--- config.mk ---
export PLATFORM = asap7
export DESIGN_NAME = t5_sysctl_flat
export DESIGN_NICKNAME = d
export VERILOG_FILES = /design/src/rtl/t5_sysctl_if.sv /design/src/rtl/t5_sysctl.sv /design/src/flat_wrapper.sv
export SDC_FILE = /design/constraint.sdc
export NUM_CORES = 1
export LEC_CHECK = 0
export ABC_CLOCK_PERIOD_IN_PS = 425
export BUFFER_PORTS_ARGS = -buffer_cell BUFx2_ASAP7_75t_R
export CAP_MARGIN = 20
export CORE_MARGIN = 2.5
export CORE_UTILIZATION = 30
export CORNER = TC
export CTS_CLUSTER_DIAMETER = 50
export DETAILED_ROUTE_END_ITERATION = 10
export PLACE_DENSITY = 0.55
export SYNTH_ARGS = -nofsm -noshare
export SYNTH_HDL_FRONTEND = slang
export SYNTH_SLANG_ARGS = --single-unit
--- constraint.sdc ---
# times in ps, capacitances in fF
create_clock -name sys_clk -period 425 [get_ports sys_clk]
set_clock_uncertainty 10 [all_clocks]
set_input_delay 21.25 -clock sys_clk [delete_from_list [all_inputs] [get_ports sys_clk]]
set_output_delay 21.25 -clock sys_clk [all_outputs]
set_load 0.5 [all_outputs]
--- src/rtl/t5_sysctl_if.sv ---
// t5_sysctl_if: per-channel bus strobe/acknowledge/clear bundle with sticky timeout flags
// Ports (signals): xstb request strobe, xack acknowledge, tclr timeout-flag clear pulse, tout sticky timeout flag.
// master drives the requests and reads tout; slave is the controller side.
interface t5_sysctl_if #(parameter int NCH = 2);
  logic [NCH-1:0] xstb, xack, tclr, tout;
  modport master(output xstb, xack, tclr, input tout);
  modport slave(input xstb, xack, tclr, output tout);
endinterface

--- src/rtl/t5_sysctl.sv ---
// t5_sysctl: clock pass-through, reset stretcher and multi-channel stall/enable with acknowledge watchdog
// Ports: sys_clk system clock; sys_rst async active-low reset; sys_ena global enable;
// bus per-channel xstb/xack/tclr in, tout out; sclk core clock; srst core reset (active-high);
// sena core enable.
module t5_sysctl #(
  parameter int NCH    = 2,
  parameter int RSTLEN = 4,
  parameter int TOW    = 8
) (
  input  logic        sys_clk,
  input  logic        sys_rst,
  input  logic        sys_ena,
  t5_sysctl_if.slave  bus,
  output logic        sclk,
  output logic        srst,
  output logic        sena
);
  logic [RSTLEN-1:0] rsh_q, rsh_d;
  logic [TOW-1:0]    cnt_q [NCH];
  logic [TOW-1:0]    cnt_d [NCH];
  logic [NCH-1:0]    tout_q, tout_d, wt, stall;
  assign sclk     = sys_clk;
  assign srst     = rsh_q[RSTLEN-1];
  assign wt       = bus.xstb & ~bus.xack;
  // a channel whose timeout flag is set no longer holds the core
  assign stall    = wt & ~tout_q;
  assign sena     = sys_ena & ~srst & ~|stall;
  assign bus.tout = tout_q;
  always_comb begin
    rsh_d = {rsh_q[RSTLEN-2:0], 1'b0};
    for (int i = 0; i < NCH; i++) begin
      cnt_d[i]  = (!srst && stall[i] && cnt_q[i] != '1) ? cnt_q[i] + TOW'(1) : '0;
      // expiry takes priority over a simultaneous clear
      tout_d[i] = !srst && ((stall[i] && cnt_q[i] == '1) || (tout_q[i] && !bus.tclr[i]));
    end
  end
  always_ff @(posedge sys_clk or negedge sys_rst) begin
    if (!sys_rst) begin
      rsh_q  <= '1;
      tout_q <= '0;
      cnt_q  <= '{default: '0};
    end else begin
      rsh_q  <= rsh_d;
      tout_q <= tout_d;
      cnt_q  <= cnt_d;
    end
  end
endmodule

--- src/flat_wrapper.sv ---
// flat-port wrapper written by rule: the top's interface ports become plain ports
module t5_sysctl_flat 
#(
  parameter int NCH    = 2,
  parameter int RSTLEN = 4,
  parameter int TOW    = 8
)
  (sys_clk, sys_rst, sys_ena, sclk, srst, sena, bus_xstb, bus_xack, bus_tclr, bus_tout);
  t5_sysctl_if #(.NCH(NCH)) bus_i ();
  input  logic sys_clk;
  input  logic sys_rst;
  input  logic sys_ena;
  output logic sclk;
  output logic srst;
  output logic sena;
  input wire logic [$bits(bus_i.xstb)-1:0] bus_xstb;
  input wire logic [$bits(bus_i.xack)-1:0] bus_xack;
  input wire logic [$bits(bus_i.tclr)-1:0] bus_tclr;
  output wire logic [$bits(bus_i.tout)-1:0] bus_tout;
  assign bus_i.xstb = bus_xstb;
  assign bus_i.xack = bus_xack;
  assign bus_i.tclr = bus_tclr;
  assign bus_tout = bus_i.tout;
  t5_sysctl #(.NCH(NCH), .RSTLEN(RSTLEN), .TOW(TOW)) u_core (.sys_clk(sys_clk), .sys_rst(sys_rst), .sys_ena(sys_ena), .bus(bus_i), .sclk(sclk), .srst(srst), .sena(sena));
endmodule
==> results.py, run 1 <==
metrics = {
    "synth": {
        "yosys_warnings": 1,
        "syn_inst": 86,
        "synth_ff_type": "DFFASRHQNx1",
        "yosysSeqAreaShare_pct": 58.37,
        "synth_area_sq_um": 14.29,
        "avgSynthCellArea_sq_um": 0.1661,
        "synth.distinct_cells": 21,
        "synthArstFlopShare_pct": 100.0,
        "ys_seq_elements": 22,
    },
    "global_route": {
        "track_usage_pct": 2.282,
        "grt_first_pass_wirelength_um": 421,
        "grt-busiest-layer": "M2",
        "grt_max_degree": 23,
        "gr-total-overflow": 0,
        "globalRoutem4Util_pct": 2.158,
        "grt.m3_usage_pct": 3.667,
        "grt_pass1_vias": 915,
        "grt_util_m2_pct": 4.817,
    },
    "final_layout": {
        "diodes": 0,
        "fin_nets": 143,
        "layout-drive-gt1-share_pct": 32.33,
        "layout_commonest_cell": "BUFx2",
        "area_delta_synth_final_pct": 31.94,
        "mostFrequentLayoutCells": "BUFx2, DFFASRHQNx1, TIEHIx1, INVx1",
        "post-route-util_pct": 42.42,
        "nFillCells": 225,
    },
    "clocking": {
        "clk_pin_slew_ps": 42,
        "cts_resized": 0,
        "cts_tree": "built",
        "htree_levels": 1,
        "cts_buffer_depth": 2,
        "numCtsBuffers": 3,
        "insertion_delay_ps": 50,
        "clock_tree.root_cell": "BUFx2",
    },
    "route": {
        "via_count": 939,
        "wl_per_cell_um": 1.387,
        "drt_iter0_markers": 21,
        "antenna_left": 0,
        "drcViolationCount": 0,
        "avgViaCountPerCell": 5.188,
        "drt-pass1-iter-count": 2,
        "drt-total-wl_um": 251,
    },
    "hold_path": {
        "min_path_type": "in -> reg",
    },
    "floorplan": {
        "dieArea_sq_um": 141.6,
        "start_util_pct": 32.15,
        "pin_count": 14,
        "core-area_sq_um": 44.44,
        "fp-row-count": 24,
        "die_w_um": 11.90,
        "die_y_um": 11.90,
    },
    "timing": {
        "finalSetupViolations": 0,
        "tightest_slew_ps": 102.9,
        "maxSlewHeadroom_pct": 67.84,
        "hold_viol": 0,
        "finalMaxSlewViolations": 0,
        "rsz0062_at_grt": "no",
        "setup_tns_ps": 0,
    },
    "critical_path": {
        "cp-start-kind": "clock port",
        "critPathMaxFanout": 14,
        "criticalPathCategory": "clk -> out",
        "cp.required_ps": 394,
        "end_kind": "output port",
        "crit_arrival_ps": 290,
    },
    "status": {
        "outcome": "complete, no violations",
    },
    "pwr": {
        "clockPowerShare_pct": 54.0,
        "power.share.switching_pct": 26.91,
        "leakage_nw": 11.74,
        "ir_worst_vdd_mv": 1.645,
        "power.switching_mw": 0.02688,
        "combPwrFrac_pct": 8.5,
        "p_seq_share_pct": 37.4,
        "intPower_mw": 0.07301,
        "power_density_mw_per_mm2": 5299,
    },
    "placement": {
        "hpwlAfterDp_um": 186.7,
        "gp_congestion": 0.4932,
        "portBuffers": 13,
    },
    "flow_run": {
        "cap_violations": 0,
    },
}
layer usage:
metal | vias up | wire length, um
M1 | 370 | -
M2 | 537 | 100
M3 | 30 | 109
M4 | 2 | 39
M5 | 0 | 2
M6 | 0 | 0
M7 | - | 0
cell usage after synthesis, types with 2 or more instances:
cell	instances	area (sq um)
OAI21x1	8	0.9331
OR3x1	6	0.5249
OR5x1	2	0.2333
AND4x1	3	0.3062
AND3x2	3	0.3062
AND2x2	2	0.1750
DFFASRHQNx1	22	8.340
NAND2x1	4	0.3499
XOR2x2	4	0.6415
AND3x1	8	0.6998
INVx1	10	0.4374
OR4x1	4	0.4082
OA211x2	2	0.2333
worst paths after layout:
check                                start            endpoint  slack (ps)  cells after the start
min reg2reg                u_core.rsh_q[0]     u_core.rsh_q[1]          36                      1
max in group asynchronous          sys_rst     u_core.rsh_q[2]         335                      4
max reg2reg                u_core.cnt_q[9]  u_core.bus.tout[0]         162                      4
min                            bus_xstb[1]     u_core.cnt_q[3]           4                      3
max                                sys_clk                sclk         104                      3
min in group asynchronous          sys_rst     u_core.cnt_q[3]          13                      4
stage by stage:
| stage | area [sq um] | instances | hold slack, ps | worst slack (ps) | power [mW] |
|---|---|---|---|---|---|
| floorplan | 15.21 | 107 | -15.42 | 166.4 | 0.04550 |
| global placement | 17.39 | 166 | 24.35 | 166.4 | 0.04881 |
| detailed placement | 17.39 | 166 | 24.35 | 166.4 | 0.04888 |
| CTS | 18.85 | 181 | 3.098 | 102.3 | 0.1009 |
| global route | 18.85 | 181 | 2.891 | 98.72 | 0.1038 |
| finish | 18.85 | 181 | 4.178 | 104.1 | 0.09990 |
sequential cells by signal (all words and copies together), names as in the netlist:
signal	count
u_core.bus.tout	2
u_core.rsh_q	4
u_core.cnt_q	16
cell type report:
cell class                      count  area (sq um)  area share (%)
Sequential cell                    22         8.340           44.24
Inverter                           10        0.4374           2.320
Multi-Input combinational cell     50         5.263           27.92
Clock buffer                        5        0.7290           3.867
Tie cell                           23         1.006           5.336
Tap cell                           48         1.400           7.425
Timing Repair Buffer               23         1.677           8.894
critical path, stage by stage:
cell,delay [ps]
BUFx2,17
BUFx2,32
BUFx2,27
power groups by stage:
stage | Combinational, mW | Clock, mW | Sequential (mW)
floorplan | 0.00384 | 0.00296 | 0.0387
global placement | 0.00707 | 0.00296 | 0.0388
detailed placement | 0.00710 | 0.00296 | 0.0388
CTS | 0.00851 | 0.0550 | 0.0374
global route | 0.00912 | 0.0572 | 0.0375
finish | 0.00851 | 0.0540 | 0.0374
cell families after synthesis:
group                     count (synthesis)  synth area share, %
buffers and inverters                    12                4.184
other                                     2               0.6122
DFF                                      22                58.37
and+or+nand+nor                          35                23.16
AOI/OAI and AO/OA                        11                9.184
xor gates and xnor gates                  4                4.490
repair_timing:
item / 4_1_cts / 5_1_grt
setup buffers: 0 / 0
hold buffers: 11 / 0
endpoints found under the hold margin: 24 / 0
Power figures use the tool's default switching activity.
==> run 2: changes to the inputs <==
Settings changed: ABC_AREA set to 1, ABC_CLOCK_PERIOD_IN_PS 425 to 340, PLACE_DENSITY 0.55 to 0.54.
Clock period 425 ps to 340 ps, I/O delays scaled along.
==> run 2 against run 1 <==
  * Cell area increased by 11%
  * Worst hold slack gained 1.1 ps
  * Critical path depth unchanged
  * Sequential power increased by 25%
  * Die area rose by 9.5%
  * Worst setup slack lost 36 ps
  * First-iteration DRC count is 76% lower
  * Largest power group is now sequential cells
  * Routed wire length shrank 2.0%
  * Core utilization decreased by 2.1 points
  * Final cell count increased by 16%
==> results.py, run 2 <==
metrics = {
    "critical_path": {
        "cp.required_ps": 313,
        "cp-start-kind": "clock port",
        "end_kind": "output port",
        "criticalPathCategory": "clk -> out",
        "critPathMaxFanout": 12,
        "crit_arrival_ps": 245,
    },
    "timing": {
        "finalSetupViolations": 0,
        "rsz0062_at_grt": "no",
        "maxSlewHeadroom_pct": 68.45,
        "fin_hold_ws_ps": 5.276,
        "hold_viol": 0,
        "tightest_slew_ps": 101.0,
        "setup_tns_ps": 0,
        "finalMaxSlewViolations": 0,
    },
    "synth": {
        "synth_top_area_cell": "DFFASRHQNx1",
        "ys_top_cells_by_count": "DFFASRHQNx1, NOR2x1, INVx1",
        "synth_ff_type": "DFFASRHQNx1",
        "ys_top_cells_by_area": "DFFASRHQNx1, NOR2x1, XOR2x2",
        "avgSynthCellArea_sq_um": 0.1488,
        "synthArstFlopShare_pct": 100.0,
        "yosysTopAreaCellShare_pct": 50.04,
        "yosys_warnings": 1,
        "ys_seq_elements": 22,
        "syn_inst": 112,
        "yosysSeqAreaShare_pct": 50.04,
        "synth.distinct_cells": 20,
        "synth_area_sq_um": 16.67,
    },
    "clocking": {
        "cts_resized": 0,
        "cts_buffer_depth": 2,
        "numCtsBuffers": 3,
        "clock_tree.root_cell": "BUFx2",
        "clk_pin_slew_ps": 39,
        "holdBufCountCts": 9,
        "insertion_delay_ps": 48,
        "cts_tree": "built",
        "htree_levels": 1,
        "postCtsSetupRepairBufs": 0,
    },
    "final_layout": {
        "diodes": 0,
        "largest_register": "u_core.cnt_q",
        "fin_nets": 168,
        "nFillCells": 277,
        "area_delta_synth_final_pct": 25.55,
        "largest_reg_flops": 16,
        "mostFrequentLayoutCells": "BUFx2, NOR2x1, DFFASRHQNx1, TIEHIx1, INVx1",
        "layout_commonest_cell": "BUFx2",
        "layout-drive-gt1-share_pct": 29.11,
        "post-route-util_pct": 40.29,
    },
    "floorplan": {
        "die_y_um": 12.45,
        "dieArea_sq_um": 155.1,
        "start_util_pct": 32.09,
        "fp-row-count": 26,
        "pin_count": 14,
        "die_w_um": 12.45,
        "core-area_sq_um": 51.93,
    },
    "flow_run": {
        "cap_violations": 0,
    },
    "pwr": {
        "power_density_mw_per_mm2": 4663,
        "leakage_nw": 12.27,
        "ir_worst_vdd_mv": 1.359,
    },
    "placement": {
        "hpwlAfterDp_um": 188.1,
        "gp_congestion": 0.5224,
        "portBuffers": 13,
    },
    "route": {
        "wl_per_cell_um": 1.171,
        "drt-pass1-iter-count": 2,
        "drt-m2-wl_um": 118,
        "avgViaCountPerCell": 4.686,
        "drt-total-wl_um": 246,
        "via_count": 984,
        "drcViolationCount": 0,
        "wl_m3_um": 102,
        "drt_iter0_markers": 5,
        "antenna_left": 0,
        "wl_m4_um": 15,
    },
    "global_route": {
        "track_usage_pct": 2.139,
        "grt_first_pass_wirelength_um": 426,
        "grt_pass1_vias": 900,
        "gr-total-overflow": 0,
        "grt_max_degree": 23,
    },
    "status": {
        "outcome": "complete, no violations",
    },
    "hold_path": {
        "min_path_type": "in -> reg",
    },
}
run 2: changes by cell type in the layout (fill, tap and decap cells not counted), moves of 4 or more:
cell / change
NOR2x1: +22
INVx1: +8
AND3x1: -6
OR3x1: -6
AOI21x1: +5
NAND2x1: +4
OR4x1: -4
run 2: worst paths after layout:
| kind | startpoint | end | slack [ps] | cells past startpoint |
|---|---|---|---|---|
| max | sys_clk | sclk | 68 | 3 |
| min | bus_xstb[0] | u_core.cnt_q[14] | 5 | 5 |
| max reg2reg | u_core.cnt_q[8] | u_core.cnt_q[13] | 117 | 4 |
| min reg2reg | u_core.rsh_q[0] | u_core.rsh_q[1] | 31 | 1 |
| max in group asynchronous | sys_rst | u_core.rsh_q[3] | 252 | 4 |
| min in group asynchronous | sys_rst | u_core.cnt_q[10] | 12 | 4 |
run 2: per-stage QoR:
stage                     std cells  cell area, sq um  total power [mW]  setup slack [ps]
final                           210             20.92           0.09757             68.22
after global routing            210             20.92            0.1024             63.08
after CTS                       210             20.92           0.09948             65.73
after detailed placement        197             19.97           0.06218             116.9
after global placement          197             19.97           0.06210             122.5
after floorplan                 133             17.58           0.05795             128.2
run 2: power by group:
group / internal (mW) / switching, mW
Clock: 0.0149 / 0.0247
Combinational: 0.00439 / 0.00699
Sequential: 0.0457 / 0.000897
run 2: critical path, cell delays in order:
cell and delay, ps:
BUFx2 17, BUFx2 31, BUFx2 26
run 2: final cells by class:
type                            instances  area (sq um)  area share, %
Clock buffer                            5        0.3645          1.742
Inverter                               19        0.8456          4.042
Multi-Input combinational cell         68         7.319          34.98
Sequential cell                        22         8.340          39.86
Tap cell                               52         1.516          7.247
Tie cell                               23         1.006          4.808
Timing Repair Buffer                   21         1.531          7.317
run 2: kinds of logic after synthesis:
| logic type | share of synthesized area [%] |
|---|---|
| DFF | 50.04 |
| other | 0.5249 |
| xor gates and xnor gates | 6.737 |
| AOI/OAI and AO/OA | 10.41 |
| buffers and inverters | 5.512 |
| and+or+nand+nor | 26.77 |
run 2: per-layer routing:
layer  track usage [%]  part of all wire (%)  up-vias
M1                   -                     -      404
M2               5.221                    48      550
M3               3.492                    41       26
M4              0.4976                   6.1        4
M5               1.310                   3.7        0
M6                   0                     0        0
M7                   0                     0        -
==> run 3: changes to the inputs <==
Settings changed: ABC_CLOCK_PERIOD_IN_PS 340 to 260.
Clock period 340 ps to 260 ps, I/O delays scaled along.
==> run 3 against run 2 <==
  * First-iteration DRC count shrank 60%
  * Register-to-register slack lost 77 ps
  * Largest power group unchanged
  * Non-clock buffer count grew 3
  * Critical endpoint unchanged
  * Combinational power grew 38%
  * Final cell count grew 1.4%
  * Via count grew 1.9%
  * Clock power grew 32%
  * Core utilization grew 0.42 points
==> results.py, run 3 (synthesis gave the netlist of run 2 again) <==
metrics = {
    "global_route": {
        "grt_first_pass_wirelength_um": 445,
        "gr-total-overflow": 0,
        "grt_max_degree": 23,
        "grt_pass1_vias": 957,
        "track_usage_pct": 2.207,
    },
    "pwr": {
        "ir_worst_vdd_mv": 1.593,
        "leakage_nw": 12.51,
        "power_density_mw_per_mm2": 6085,
        "p_total_mw": 0.1286,
    },
    "placement": {
        "placed_cell_area_sq_um": 19.97,
        "gp_congestion": 0.5223,
        "portBuffers": 13,
        "hpwlAfterDp_um": 189.9,
    },
    "final_layout": {
        "layout_commonest_cell": "BUFx2",
        "multi_input_area_sq_um": 7.319,
        "fin_nets": 171,
        "mostFrequentLayoutCells": "BUFx2, NOR2x1, DFFASRHQNx1, TIEHIx1, INVx1",
        "regArea_sq_um": 8.340,
        "largest_register": "u_core.cnt_q",
        "diodes": 0,
        "area_delta_synth_final_pct": 26.86,
        "design_area_sq_um": 21.14,
        "nFillCells": 267,
        "post-route-util_pct": 40.71,
        "largest_reg_flops": 16,
        "layout-drive-gt1-share_pct": 30.43,
    },
    "clocking": {
        "cts_tree": "built",
        "cts_resized": 0,
        "clk_pin_slew_ps": 38,
        "clock_tree.root_cell": "BUFx2",
        "insertion_delay_ps": 48,
        "numCtsBuffers": 3,
        "cts_buffer_depth": 2,
        "postCtsSetupRepairBufs": 0,
        "htree_levels": 1,
        "holdBufCountCts": 12,
    },
    "timing": {
        "tightest_slew_ps": 102.5,
        "fin_hold_ws_ps": 6.271,
        "finalSetupViolations": 0,
        "setup_tns_ps": 0,
        "maxSlewHeadroom_pct": 67.96,
        "rsz0062_at_grt": "no",
        "finalMaxSlewViolations": 0,
        "hold_viol": 0,
    },
    "floorplan": {
        "pin_count": 14,
        "core-area_sq_um": 51.93,
        "die_y_um": 12.45,
        "fp-row-count": 26,
        "start_util_pct": 32.09,
        "die_w_um": 12.45,
        "dieArea_sq_um": 155.1,
    },
    "critical_path": {
        "rr_endpoint": "u_core.cnt_q[13]",
        "ff2ff_setup_slack_ps": 40,
        "criticalPathCategory": "clk -> out",
        "crit_arrival_ps": 205,
        "path_cells": "BUFx2 > BUFx2 > BUFx2",
        "path_common_cell": "BUFx2",
        "critPathMaxFanout": 12,
        "timing.rr.start": "u_core.cnt_q[8]",
        "cp-start-kind": "clock port",
        "cp.required_ps": 237,
        "rr_worst_depth": 4,
        "slowest_stage": "BUFx2",
        "slowest_delay_ps": 31,
        "end_kind": "output port",
    },
    "hold_path": {
        "hold_end": "u_core.cnt_q[6]",
        "hold_path.startpoint": "bus_xstb[1]",
        "hold_depth": 5,
        "min_path_type": "in -> reg",
    },
    "route": {
        "wl_m3_um": 115,
        "top_layer_used": "M5",
        "avgViaCountPerCell": 4.709,
        "wl_per_cell_um": 1.202,
        "drcViolationCount": 0,
        "drt_iter0_markers": 2,
        "antenna_left": 0,
        "via_count": 1003,
        "drt-total-wl_um": 256,
        "drt-pass1-iter-count": 2,
        "wl_m4_um": 14,
        "drt-m2-wl_um": 118,
    },
    "status": {
        "outcome": "complete, no violations",
    },
    "flow_run": {
        "cap_violations": 0,
    },
}
## run 3: changes by cell type in the layout (fill, tap and decap cells not counted), sizes merged
cell,change
BUF,+3
## run 3: worst max-delay path by stage
stage | start | to | cells past startpoint
CTS | sys_clk | sclk | 3
global placement | u_core.cnt_q[8] | u_core.cnt_q[13] | 4
global route | u_core.bus.tout[1] | sena | 4
floorplan | u_core.cnt_q[8] | u_core.cnt_q[13] | 4
finish | sys_clk | sclk | 3
detailed placement | u_core.cnt_q[8] | u_core.cnt_q[13] | 4
## run 3: report_power, final
| part | internal (mW) | switching, mW | total (mW) | leakage [nW] |
|---|---|---|---|---|
| clock | 0.0194 | 0.0326 | 0.0520 | 0.341 |
| combinational | 0.00626 | 0.00939 | 0.0157 | 8.91 |
| sequential | 0.0598 | 0.00116 | 0.0610 | 3.26 |
## run 3: routing by layer
layer	vias to the layer above	global-route usage, %
M4	4	0.5238
M2	568	5.244
M7	-	0
M5	0	1.230
M1	410	-
M6	0	0
M3	21	3.810
## run 3: worst max-delay path, delay by kind of cell
kind	cells	cell delay, ps
buf+inv	3	74
## run 3: final cells by class
class	count	area share (%)
Clock buffer	5	1.724
Sequential cell	22	39.45
Tie cell	23	4.759
Inverter	19	4.000
Timing Repair Buffer	24	8.276
Tap cell	52	7.172
Multi-Input combinational cell	68	34.62
## run 3: stage by stage
stage	instances	setup WS, ps
6_report	213	31.90
5_1_grt	213	26.30
3_5_place_dp	197	38.52
4_1_cts	213	29.80
3_3_place_gp	197	42.38
2_1_floorplan	133	49.28
